===== config.mk =====
export PLATFORM = ihp-sg13g2
export DESIGN_NAME = cpu_state_sequencer
export DESIGN_NICKNAME = d
export VERILOG_FILES = /design/src/rtl/cpu_state_sequencer.sv
export SDC_FILE = /design/constraint.sdc
export NUM_CORES = 1
export LEC_CHECK = 0
export CAP_MARGIN = 20
export CORE_AREA = 20 20 112 115
export CTS_CLUSTER_DIAMETER = 120
export CTS_CLUSTER_SIZE = 6
export DETAILED_ROUTE_END_ITERATION = 8
export DIE_AREA = 0 0 132 135
export DONT_BUFFER_PORTS = 1
export HOLD_SLACK_MARGIN = 0.06
export SYNTH_ARGS = -nofsm -noshare
export SYNTH_HDL_FRONTEND = slang
export SYNTH_SLANG_ARGS = --single-unit

===== constraint.sdc =====
create_clock -name clk -period 1.9 [get_ports clk]
set_input_delay 0.38 -clock clk [delete_from_list [all_inputs] [get_ports clk]]
set_output_delay 0.38 -clock clk [all_outputs]
set_load 0.02 [all_outputs]

===== src/rtl/cpu_state_sequencer.sv =====
// Multicycle state sequencer: walks HALT/FETCH/DECODE/EXEC1/EXEC2, holds on
// Avalon waitrequest during memory accesses, and halts on jump-to-zero,
// illegal opcode or stall timeout. Exposes retired-instruction count and
// sticky fault flags.
module cpu_state_sequencer #(
  parameter int STALL_LIMIT = 255,
  parameter int STALL_W     = 8,
  parameter int CNT_W       = 32
) (
  input  logic             clk,
  input  logic             reset,
  input  logic             waitrequest,
  input  logic             mem_access,
  input  logic [5:0]       opcode,
  input  logic [5:0]       opcode_in,
  input  logic             pc_next_zero,
  output logic [3:0]       state,
  output logic             active,
  output logic             stall,
  output logic [CNT_W-1:0] instr_count,
  output logic             illegal,
  output logic             timeout
);

  typedef enum logic [3:0] {
    S_HALT   = 4'd0,
    S_FETCH  = 4'd1,
    S_DECODE = 4'd2,
    S_EXEC1  = 4'd3,
    S_EXEC2  = 4'd4
  } state_t;

  logic [3:0]         state_q, state_d;
  logic               active_q, active_d;
  logic [CNT_W-1:0]   cnt_q, cnt_d;
  logic               illegal_q, illegal_d;
  logic               timeout_q, timeout_d;
  logic [STALL_W-1:0] stall_cnt_q, stall_cnt_d;
  logic               stall_w;
  logic               hit_limit;
  logic               opcode_ok;

  // The executing opcode is carried for the control unit; sequencing only
  // needs the opcode being latched in DECODE.
  logic unused_opcode;
  assign unused_opcode = ^opcode;

  // Stall is only meaningful while running; HALT ignores the bus entirely.
  assign stall_w   = mem_access & waitrequest & active_q;
  assign hit_limit = stall_w && (stall_cnt_q == STALL_W'(STALL_LIMIT - 1));

  // Supported instruction set: R-type, lw, sw, beq, j, jal.
  always_comb begin
    opcode_ok = 1'b0;
    case (opcode_in)
      6'b000000, 6'b100011, 6'b101011,
      6'b000100, 6'b000010, 6'b000011: opcode_ok = 1'b1;
      default:                         opcode_ok = 1'b0;
    endcase
  end

  // Next-state, counters and flags; timeout is applied last so it wins.
  always_comb begin
    state_d     = state_q;
    cnt_d       = cnt_q;
    illegal_d   = illegal_q;
    timeout_d   = timeout_q;
    stall_cnt_d = '0;
    case (state_q)
      S_HALT:   state_d = S_HALT;
      S_FETCH:  state_d = stall_w ? S_FETCH : S_DECODE;
      S_DECODE: begin
        if (opcode_ok) begin
          state_d = S_EXEC1;
        end else begin
          state_d   = S_HALT;
          illegal_d = 1'b1;
        end
      end
      S_EXEC1:  state_d = stall_w ? S_EXEC1 : S_EXEC2;
      S_EXEC2: begin
        if (!stall_w) begin
          cnt_d   = cnt_q + 1'b1;
          state_d = pc_next_zero ? S_HALT : S_FETCH;
        end
      end
      default:  state_d = S_HALT;
    endcase
    if (hit_limit) begin
      state_d   = S_HALT;
      timeout_d = 1'b1;
      illegal_d = illegal_q;
    end
    if (stall_w && (state_d == state_q)) begin
      stall_cnt_d = stall_cnt_q + 1'b1;
    end
    active_d = (state_d != S_HALT);
  end

  // State and status registers; reset lands directly in FETCH.
  always_ff @(posedge clk or posedge reset) begin
    if (reset) begin
      state_q     <= S_FETCH;
      active_q    <= 1'b1;
      cnt_q       <= '0;
      illegal_q   <= 1'b0;
      timeout_q   <= 1'b0;
      stall_cnt_q <= '0;
    end else begin
      state_q     <= state_d;
      active_q    <= active_d;
      cnt_q       <= cnt_d;
      illegal_q   <= illegal_d;
      timeout_q   <= timeout_d;
      stall_cnt_q <= stall_cnt_d;
    end
  end

  assign state       = state_q;
  assign active      = active_q;
  assign stall       = stall_w;
  assign instr_count = cnt_q;
  assign illegal     = illegal_q;
  assign timeout     = timeout_q;

endmodule

==> out/results.tsv, run 1 <==
stage	metric	value	unit
power	clock power share	0.192	
finish	Final Cell Area	4084	sq um
outcome	outcome	finished, final reports clean	
floorplanning	row cnt	24	
job	Max-Cap Viols	0	
worst_setup_path	CP max-delay cell	nor4_2	
power	Comb power frac	0.072	
timing	final count of hold timing violations	0	
floorplanning	die area	17820	sq um
timing	PnR worst setup slack	0.3585	ns
floorplanning	io pins	57	
grt	largest net degree at the start of global routing	9	
finish	Area Overhead vs Synth	4.893	%
timing	Max Freq	648.7	MHz
worst_setup_path	kind of critical path	reg -> reg	
worst_setup_path	Crit Path Max Fanout	8	
power	Net Sw Frac	0.1779	
finish	final core utilization	0.4911	
timing	worst hold slack	0.3099	ns
drt	initial DRC count	64	
worst_setup_path	crit end category	flop	
grt	vias in the first global route	1418	
clock_tree	clock tree from TritonCTS	built	
power	leak pwr	278.9	nW
worst_setup_path	startpoint type of the worst setup path	flop	
power	Pint	1.606	mW
worst_setup_path	crit path DAT	1.65	ns
finish	ant diodes	0	
timing	Clock Skews	0.002611	ns
clock_tree	Reg clk slew, reported paths	0.04	ns
drt	WL Metal2	3.250	mm
clock_tree	Setup Fix Bufs, Post-CTS	0	
clock_tree	htree depth	3	
timing	fin. max-slew vios	0	
worst_setup_path	Req. time, crit path	2.01	ns
timing	final setup TNS	0	ns
drt	Metal4 Routed Length	15	microns
grt	global-route wire length before repair	9.446	mm
clock_tree	CTS resizes	0	
placed_design	post-place instance area	3943	sq um
grt	global router's overall resource usage	0.04923	
clock_tree	clock tree buffer depth	2	
floorplanning	chip width	132	microns
logic_synthesis	unique cell type count in the Yosys netlist	27	
worst_setup_path	worst-path cell chain	and2_1 > nand4_1 > nor4_2 > buf_1 > nand3_1 > xnor2_1	
clock_tree	cell chosen for the clock root	buf_4	
timing	max-fanout violation count	0	
timing	Worst Tran Pin Value	0.3942	ns
drt	drt wl/cell	26.92	microns
floorplanning	Initial Util	0.4682	
logic_synthesis	Synthesized Nets	218	
drt	WL Metal3	2.711	mm
drt	vias post-DR	1350	
power	Peak VDD IR	4.077	mV
clock_tree	CTS Buf Count	9	
placed_design	post-place setup slack	0.3450	ns
worst_setup_path	Max stage delay on crit path	0.39	ns
drt	Post-route DRC	0	
placed_design	quantity of I/O buffers inserted on ports	0	
finish	Final nets	239	
floorplanning	Tap Cells	0	
clock_tree	clock net sink count	46	
logic_synthesis	Mapped Cells	201	
floorplanning	core box area	8317	sq um
power	pwr dens	478.5	nW/um^2
logic_synthesis	flop and latch count out of synthesis	46	
drt	Post-DRT Antenna Nets	0	
finish	register area	2253	sq um
timing	final setup violating endpoints	0	
timing	Rel. slew slack	0.8428	
finish	Filler Cell Count	480	
clock_tree	Hold Buf Count CTS	0	
clock_tree	clock latency on the worst-skew pair	0.23	ns
floorplanning	die height	135	microns
finish	share of layout cells above drive strength 1	0.06306	
grt	antenna violations before repair	0	
logic_synthesis	post-synthesis instance area	3894	sq um
timing	Final Cycle Share	0.8113	
timing	RSZ-0062 raised after global routing	no	
logic_synthesis	Yosys warnings	1	
power	switching power	0.3477	mW
logic_synthesis	sequential fraction of the synthesis area	0.5788	
placed_design	RePlAce Congestion	0.5511	
timing	crit path time final	1.542	ns
power	power share of the sequential group	0.736	
drt	Avg Vias per Cell	6.081	
logic_synthesis	Synth Area per Inst	19.37	sq um
grt	GRT overflow	0	
drt	drt first pass iters	4	
finish	Multi-input gate area	1524	sq um
placed_design	HPWL after DPL	4.717	mm
worst_hold_path	worst hold path class	in -> reg	
drt	final WL	5.977	mm
[synthesized netlist by cell type]
cell | n | share of area
a221oi_1 | 1 | 0.0037
or2_1 | 1 | 0.0023
dfrbpq_1 | 46 | 0.58
and2_1 | 3 | 0.0070
nand2b_1 | 7 | 0.016
xnor2_1 | 28 | 0.10
nand2_1 | 19 | 0.035
buf_1 | 3 | 0.0056
xor2_1 | 11 | 0.041
nor2_1 | 13 | 0.024
buf_8 | 1 | 0.0061
nand4_1 | 12 | 0.034
o21ai_1 | 5 | 0.012
nor3_1 | 6 | 0.014
inv_1 | 9 | 0.013
and4_1 | 4 | 0.015
a22oi_1 | 1 | 0.0028
buf_4 | 1 | 0.0037
nand3b_1 | 1 | 0.0033
nand3_1 | 15 | 0.035
and3_1 | 1 | 0.0033
tielo | 1 | 0.0019
nor4_2 | 2 | 0.011
or2_2 | 1 | 0.0028
a21oi_1 | 3 | 0.0070
and4_2 | 2 | 0.0084
nor2b_1 | 4 | 0.0093
[sequential cells by signal, indices dropped and copies added (netlist names)]
register	cells
stall_cnt_q	8
timeout	1
state	3
instr_count	32
active	1
illegal	1
[final cells by class]
cell class	count	share of cell area
clock buffers	9	0.03199
clock inverters	2	0.002665
inverters	9	0.01199
multi-input cells	140	0.3732
flip-flops and latches	46	0.5518
tie cells	1	0.001777
repair buffers	15	0.02665
[stage by stage]
| step | power (mW) | instances |
|---|---|---|
| global route | 2.027 | 222 |
| detailed placement | 1.600 | 211 |
| global placement | 1.599 | 211 |
| floorplan | 1.561 | 201 |
| finish | 1.954 | 222 |
| CTS | 1.971 | 222 |
[worst paths after layout]
check	to	from	depth (start not counted)	slack (ns)
setup / recovery	instr_count[30]	instr_count[5]	6	0.36
hold / removal	state[0]	pc_next_zero	2	0.31
setup reg to reg	instr_count[30]	instr_count[5]	6	0.36
hold reg to reg	stall_cnt_q[0]	stall_cnt_q[0]	1	0.35
max in group asynchronous	instr_count[14]	reset	3	1.09
min in group asynchronous	stall_cnt_q[3]	reset	2	0.51
[layout by cell type (no fill, tap or decap), drive strengths merged, types with 7 or more instances in the layout]
cell type and n:
dfrbpq 46, xnor2 28, buf 24, nand2 19, nand3 15, nor2 13, nand4 12, inv 11
xor2 11, nand2b 7
[critical path: cells and delay by family (launching register included)]
kind                      cells  cell delay (ns)
buffers and inverters         1             0.16
and+or+nand+nor               4             0.86
xor gates and xnor gates      1             0.11
DFF                           1             0.28
[power groups by stage]
stage	Clock (mW)	Combinational [mW]	Sequential, mW
final	0.375	0.141	1.44
after global routing	0.422	0.160	1.45
after CTS	0.388	0.142	1.44
after detailed placement	0	0.142	1.46
after global placement	0	0.140	1.46
after floorplan	0	0.119	1.44
[per-layer routing]
metal   GRT usage  share of wire
Metal3    0.07770           0.45
Metal2     0.1260           0.54
Metal5          0              0
Metal4          0         0.0025
[cell families (layout without fill, tap and decap cells)]
family | after synthesis | count (layout) | synth area share
compound gates | 10 | 10 | 0.02515
simple gates | 91 | 91 | 0.2209
flops | 46 | 46 | 0.5788
buf+inv | 14 | 35 | 0.02796
other cells | 1 | 1 | 0.001864
xor+xnor | 39 | 39 | 0.1454
(Power assumes the default switching activity.)
==> run 2: changes to the inputs <==
- PLACE_DENSITY: default -> 0.67
- clock period: 1.9 -> 1.3 ns (I/O delays scaled with it)
==> out/results.tsv, run 2 (synthesized netlist as in run 1, its figures left out) <==
stage	metric	value	unit
finish	Area Overhead vs Synth	13.79	%
clock_tree	cell chosen for the clock root	buf_4	
power	Pint	2.372	mW
floorplanning	chip width	132	microns
drt	drt wl/cell	24.72	microns
power	Comb power frac	0.109	
power	leak pwr	261.8	nW
timing	fin. max-slew vios	0	
worst_setup_path	Crit path max-delay family	simple AND/OR/NAND/NOR gates	
floorplanning	Tap Cells	0	
timing	crit path time final	1.257	ns
timing	final count of hold timing violations	0	
power	pwr dens	653.3	nW/um^2
grt	global router's overall resource usage	0.05251	
timing	max-fanout violation count	0	
drt	initial DRC count	98	
worst_setup_path	kind of critical path	reg -> reg	
timing	RSZ-0062 raised after global routing	yes	
timing	Final Cycle Share	0.9670	
worst_hold_path	Hold Path Sink	state[0]	
clock_tree	clock latency on the worst-skew pair	0.23	ns
worst_setup_path	R2R depth	7	
timing	Worst Tran Pin Value	0.2188	ns
finish	ant diodes	0	
worst_setup_path	Reg2Reg Launch Point	instr_count[14]	
power	Peak VDD IR	3.531	mV
grt	GRT overflow	0	
worst_setup_path	FF-to-FF setup slack	0.04	ns
worst_setup_path	crit path DAT	1.36	ns
drt	Post-DRT Antenna Nets	0	
grt	global-route wire length before repair	10.12	mm
finish	Largest register FFs	32	
clock_tree	Reg clk slew, reported paths	0.04	ns
worst_setup_path	Req. time, crit path	1.41	ns
placed_design	quantity of I/O buffers inserted on ports	0	
worst_setup_path	Crit Path Max Fanout	8	
clock_tree	clock tree buffer depth	2	
worst_setup_path	startpoint type of the worst setup path	flop	
finish	commonest non-fill, non-tap cell in the layout	dfrbpq_1	
finish	most frequent cells in the layout	46 x dfrbpq_1, 43 x buf_1, 28 x xnor2_1	
drt	drt first pass iters	4	
grt	vias in the first global route	1594	
finish	share of layout cells above drive strength 1	0.1073	
grt	antenna violations before repair	0	
timing	final setup violating endpoints	0	
placed_design	RePlAce Congestion	0.5632	
floorplanning	die height	135	microns
worst_setup_path	Max stage delay on crit path	0.20	ns
timing	Rel. slew slack	0.9128	
drt	Avg Vias per Cell	5.805	
power	power share of the sequential group	0.701	
worst_hold_path	hold path cells	2	
outcome	outcome	finished, final reports clean	
placed_design	post-place setup slack	-0.002801	ns
worst_setup_path	crit end category	flop	
floorplanning	io pins	57	
timing	Max Freq	795.5	MHz
finish	Final nets	278	
power	clock power share	0.190	
timing	worst hold slack	0.1926	ns
floorplanning	row cnt	24	
timing	Clock Skews	0.006126	ns
floorplanning	Initial Util	0.4682	
worst_setup_path	worst-path cell chain	and4_2 > nand4_1 > nor4_2 > buf_8 > buf_8 > nand3_1 > xnor2_1	
floorplanning	core box area	8317	sq um
power	Net Sw Frac	0.1806	
clock_tree	clock net sink count	46	
worst_hold_path	worst hold path class	in -> reg	
drt	final WL	6.453	mm
drt	vias post-DR	1515	
worst_setup_path	r2r endpoint	instr_count[28]	
timing	PnR worst setup slack	0.04292	ns
clock_tree	clock tree from TritonCTS	built	
worst_setup_path	CP max-delay cell	and4_2	
job	Max-Cap Viols	0	
worst_hold_path	Hold Crit Start	pc_next_zero	
worst_setup_path	CP most frequent cell	buf_8	
floorplanning	die area	17820	sq um
worst_setup_path	Worst Path Buf+Inv	2	
clock_tree	Hold Buf Count CTS	0	
clock_tree	htree depth	3	
drt	Post-route DRC	0	
placed_design	HPWL after DPL	5.138	mm
power	switching power	0.5227	mW
grt	largest net degree at the start of global routing	9	
clock_tree	CTS Buf Count	9	
run 2: cell types whose count changed in the layout (fill, tap and decap cells not counted), sizes merged:
cell	delta
buf	+39
run 2: per-stage QoR:
| stage | instances | util | power, mW | area (sq um) | setup TNS, ns |
|---|---|---|---|---|---|
| global placement | 247 | 0.5083 | 2.369 | 4228 | 0 |
| detailed placement | 247 | 0.5083 | 2.372 | 4228 | -0.002801 |
| floorplan | 201 | - | 2.281 | 3894 | -0.2533 |
| global route | 261 | 0.5327 | 2.996 | 4431 | -0.3497 |
| CTS | 258 | 0.5253 | 2.920 | 4369 | 0 |
| finish | 261 | 0.5327 | 2.895 | 4431 | 0 |
run 2: how the worst max path moves through the flow:
stage / start / endpoint / slack [ns] / depth (start not counted)
after floorplan: mem_access / instr_count[31] / -0.07 / 7
after global placement: instr_count[17] / instr_count[30] / 0.06 / 7
after detailed placement: instr_count[17] / instr_count[28] / -0.003 / 7
after CTS: active / stall / 0.01 / 4
after global routing: instr_count[14] / instr_count[28] / -0.06 / 7
final: instr_count[14] / instr_count[28] / 0.04 / 7
run 2: repair_timing:
item                       in CTS  in global routing
gates resized for setup         0                  9
pin swaps                       1                  4
setup endpoints to repair       3                 14
setup buffers                   0                  3
run 2: area by class of cell:
cell class              instances  area (sq um)
multi-input cells             140          1539
clock inverters                 2         10.89
clock buffers                   9         130.6
flip-flops and latches         46          2253
repair buffers                 54         440.9
fillers                       462          3886
tie cells                       1         7.258
inverters                       9         48.99
run 2: layer usage:
layer	GRT usage	routed length (microns)	vias to the layer above
Metal4	0	106	0
Metal2	0.1293	3460	657
Metal5	0	0	-
Metal3	0.08660	2887	18
Metal1	-	-	840
run 2: power by group through the flow:
stage,clock [mW],sequential [mW],combinational (mW)
finish,0.551,2.03,0.315
global route,0.615,2.03,0.349
CTS,0.573,2.03,0.319
detailed placement,0,2.05,0.319
global placement,0,2.05,0.315
floorplan,0,2.11,0.175
==> run 3: changes to the inputs <==
- SETUP_SLACK_MARGIN: default -> 0.4
==> out/results.tsv, run 3 (synthesized netlist as in run 1, its figures left out) <==
stage	metric	value	unit
floorplanning	Tap Cells	0	
timing	fin. max-slew vios	0	
worst_setup_path	Req. time, crit path	1.40	ns
worst_setup_path	crit path DAT	1.33	ns
timing	PnR worst setup slack	0.06603	ns
worst_setup_path	crit end category	flop	
finish	Filler Cell Count	432	
finish	Multi-input gate area	1647	sq um
timing	RSZ-0062 raised after global routing	yes	
clock_tree	Reg clk slew, reported paths	0.05	ns
grt	global router's overall resource usage	0.05786	
timing	Rel. slew slack	0.9029	
grt	vias in the first global route	1659	
timing	Final Cycle Share	0.9492	
finish	Largest register FFs	32	
timing	max-fanout violation count	0	
drt	Post-route DRC	0	
timing	final setup TNS	0	ns
grt	GRT overflow	0	
clock_tree	htree depth	3	
finish	most frequent cells in the layout	58 x buf_1, 37 x dfrbpq_1, 28 x xnor2_1	
timing	final count of hold timing violations	0	
power	Net Sw Frac	0.1922	
worst_setup_path	startpoint type of the worst setup path	flop	
worst_setup_path	Crit Path Max Fanout	8	
clock_tree	clock tree from TritonCTS	built	
floorplanning	io pins	57	
drt	WL Metal3	3.039	mm
finish	share of layout cells above drive strength 1	0.2959	
power	switching power	0.5953	mW
clock_tree	cell chosen for the clock root	buf_4	
timing	final setup violating endpoints	0	
drt	final WL	7.533	mm
placed_design	post-place instance area	4220	sq um
finish	final core utilization	0.5973	
placed_design	RePlAce Congestion	0.5605	
floorplanning	core box area	8317	sq um
finish	Final nets	306	
power	power share of the sequential group	0.658	
timing	Worst Tran Pin Value	0.2435	ns
timing	Clock Skews	0.01012	ns
drt	initial DRC count	84	
timing	crit path time final	1.234	ns
power	Peak VDD IR	6.268	mV
finish	ant diodes	0	
job	Max-Cap Viols	0	
drt	Post-DRT Antenna Nets	0	
finish	commonest non-fill, non-tap cell in the layout	buf_1	
clock_tree	clock latency on the worst-skew pair	0.23	ns
placed_design	quantity of I/O buffers inserted on ports	0	
power	Pint	2.502	mW
drt	drt wl/cell	25.62	microns
drt	Avg Vias per Cell	5.718	
finish	Finished Layout Cells	294	
drt	WL Metal2	4.375	mm
grt	global-route wire length before repair	11.25	mm
worst_setup_path	kind of critical path	reg -> reg	
worst_hold_path	worst hold path class	in -> async	
floorplanning	chip width	132	microns
timing	Max Freq	810.4	MHz
power	leak pwr	238.2	nW
drt	drt first pass iters	4	
placed_design	placed insts	240	
floorplanning	row cnt	24	
clock_tree	CTS Buf Count	9	
outcome	outcome	finished, final reports clean	
clock_tree	clock net sink count	46	
finish	register area	2270	sq um
finish	Area Overhead vs Synth	27.59	%
finish	Final Cell Area	4968	sq um
drt	Metal4 Routed Length	118	microns
floorplanning	die height	135	microns
power	clock power share	0.199	
grt	largest net degree at the start of global routing	9	
power	pwr dens	623.6	nW/um^2
drt	vias post-DR	1681	
floorplanning	Initial Util	0.4682	
clock_tree	Hold Buf Count CTS	0	
floorplanning	die area	17820	sq um
clock_tree	clock tree buffer depth	2	
placed_design	HPWL after DPL	5.238	mm
power	Comb power frac	0.143	
grt	antenna violations before repair	0	
placed_design	post-place setup slack	0.02672	ns
[run 3: area by class of cell]
| cell class | instances | share of cell area |
|---|---|---|
| Clock buffer | 14 | 0.03360 |
| Clock inverter | 2 | 0.002191 |
| Inverter | 9 | 0.01534 |
| Multi-Input combinational cell | 140 | 0.3316 |
| Sequential cell | 46 | 0.4569 |
| Tie cell | 1 | 0.001461 |
| Timing Repair Buffer | 82 | 0.1589 |
[run 3: final timing paths]
path / endpoint / slack (ns) / cells past startpoint / from
max: instr_count[31] / 0.07 / 6 / instr_count[17]
min: instr_count[2] / 0.22 / 1 / reset
max reg2reg: instr_count[31] / 0.07 / 6 / instr_count[17]
min reg2reg: illegal / 0.36 / 1 / illegal
max in group asynchronous: instr_count[30] / 0.69 / 3 / reset
min in group clk: state[0] / 0.22 / 2 / pc_next_zero
[run 3: power by group through the flow]
stage | sequential (mW) | clock (mW) | combinational [mW]
after global routing | 2.04 | 0.681 | 0.483
final | 2.04 | 0.615 | 0.444
after CTS | 2.04 | 0.626 | 0.389
after floorplan | 2.11 | 0 | 0.176
after detailed placement | 2.06 | 0 | 0.321
after global placement | 2.05 | 0 | 0.312
[run 3: layer usage]
metal	up-vias	track usage	part of all wire
Metal5	-	0	0
Metal2	752	0.1556	0.58
Metal3	28	0.08580	0.40
Metal4	0	0	0.016
Metal1	901	-	-
[run 3: stage by stage]
step	hold WS [ns]	power, mW
4_1_cts	0.1821	3.053
5_1_grt	0.1929	3.204
3_5_place_dp	0.3439	2.378
2_1_floorplan	0.3131	2.283
3_3_place_gp	0.3398	2.367
6_report	0.2166	3.098
[run 3: worst max-delay path: stages, from the launching register on]
cell and delay [ns]:
dfrbpq_1 0.18, and4_2 0.20, nand4_1 0.16, nor4_2 0.17, buf_8 0.13, nand4_1 0.14, xnor2_1 0.13
[run 3: repair_timing]
item / CTS / global route
endpoints found under the setup margin: 45 / 53
setup buffers: 25 / 13
pin swaps: 17 / 13
hold endpoints to repair: 0 / 0
resized for setup: 40 / 31
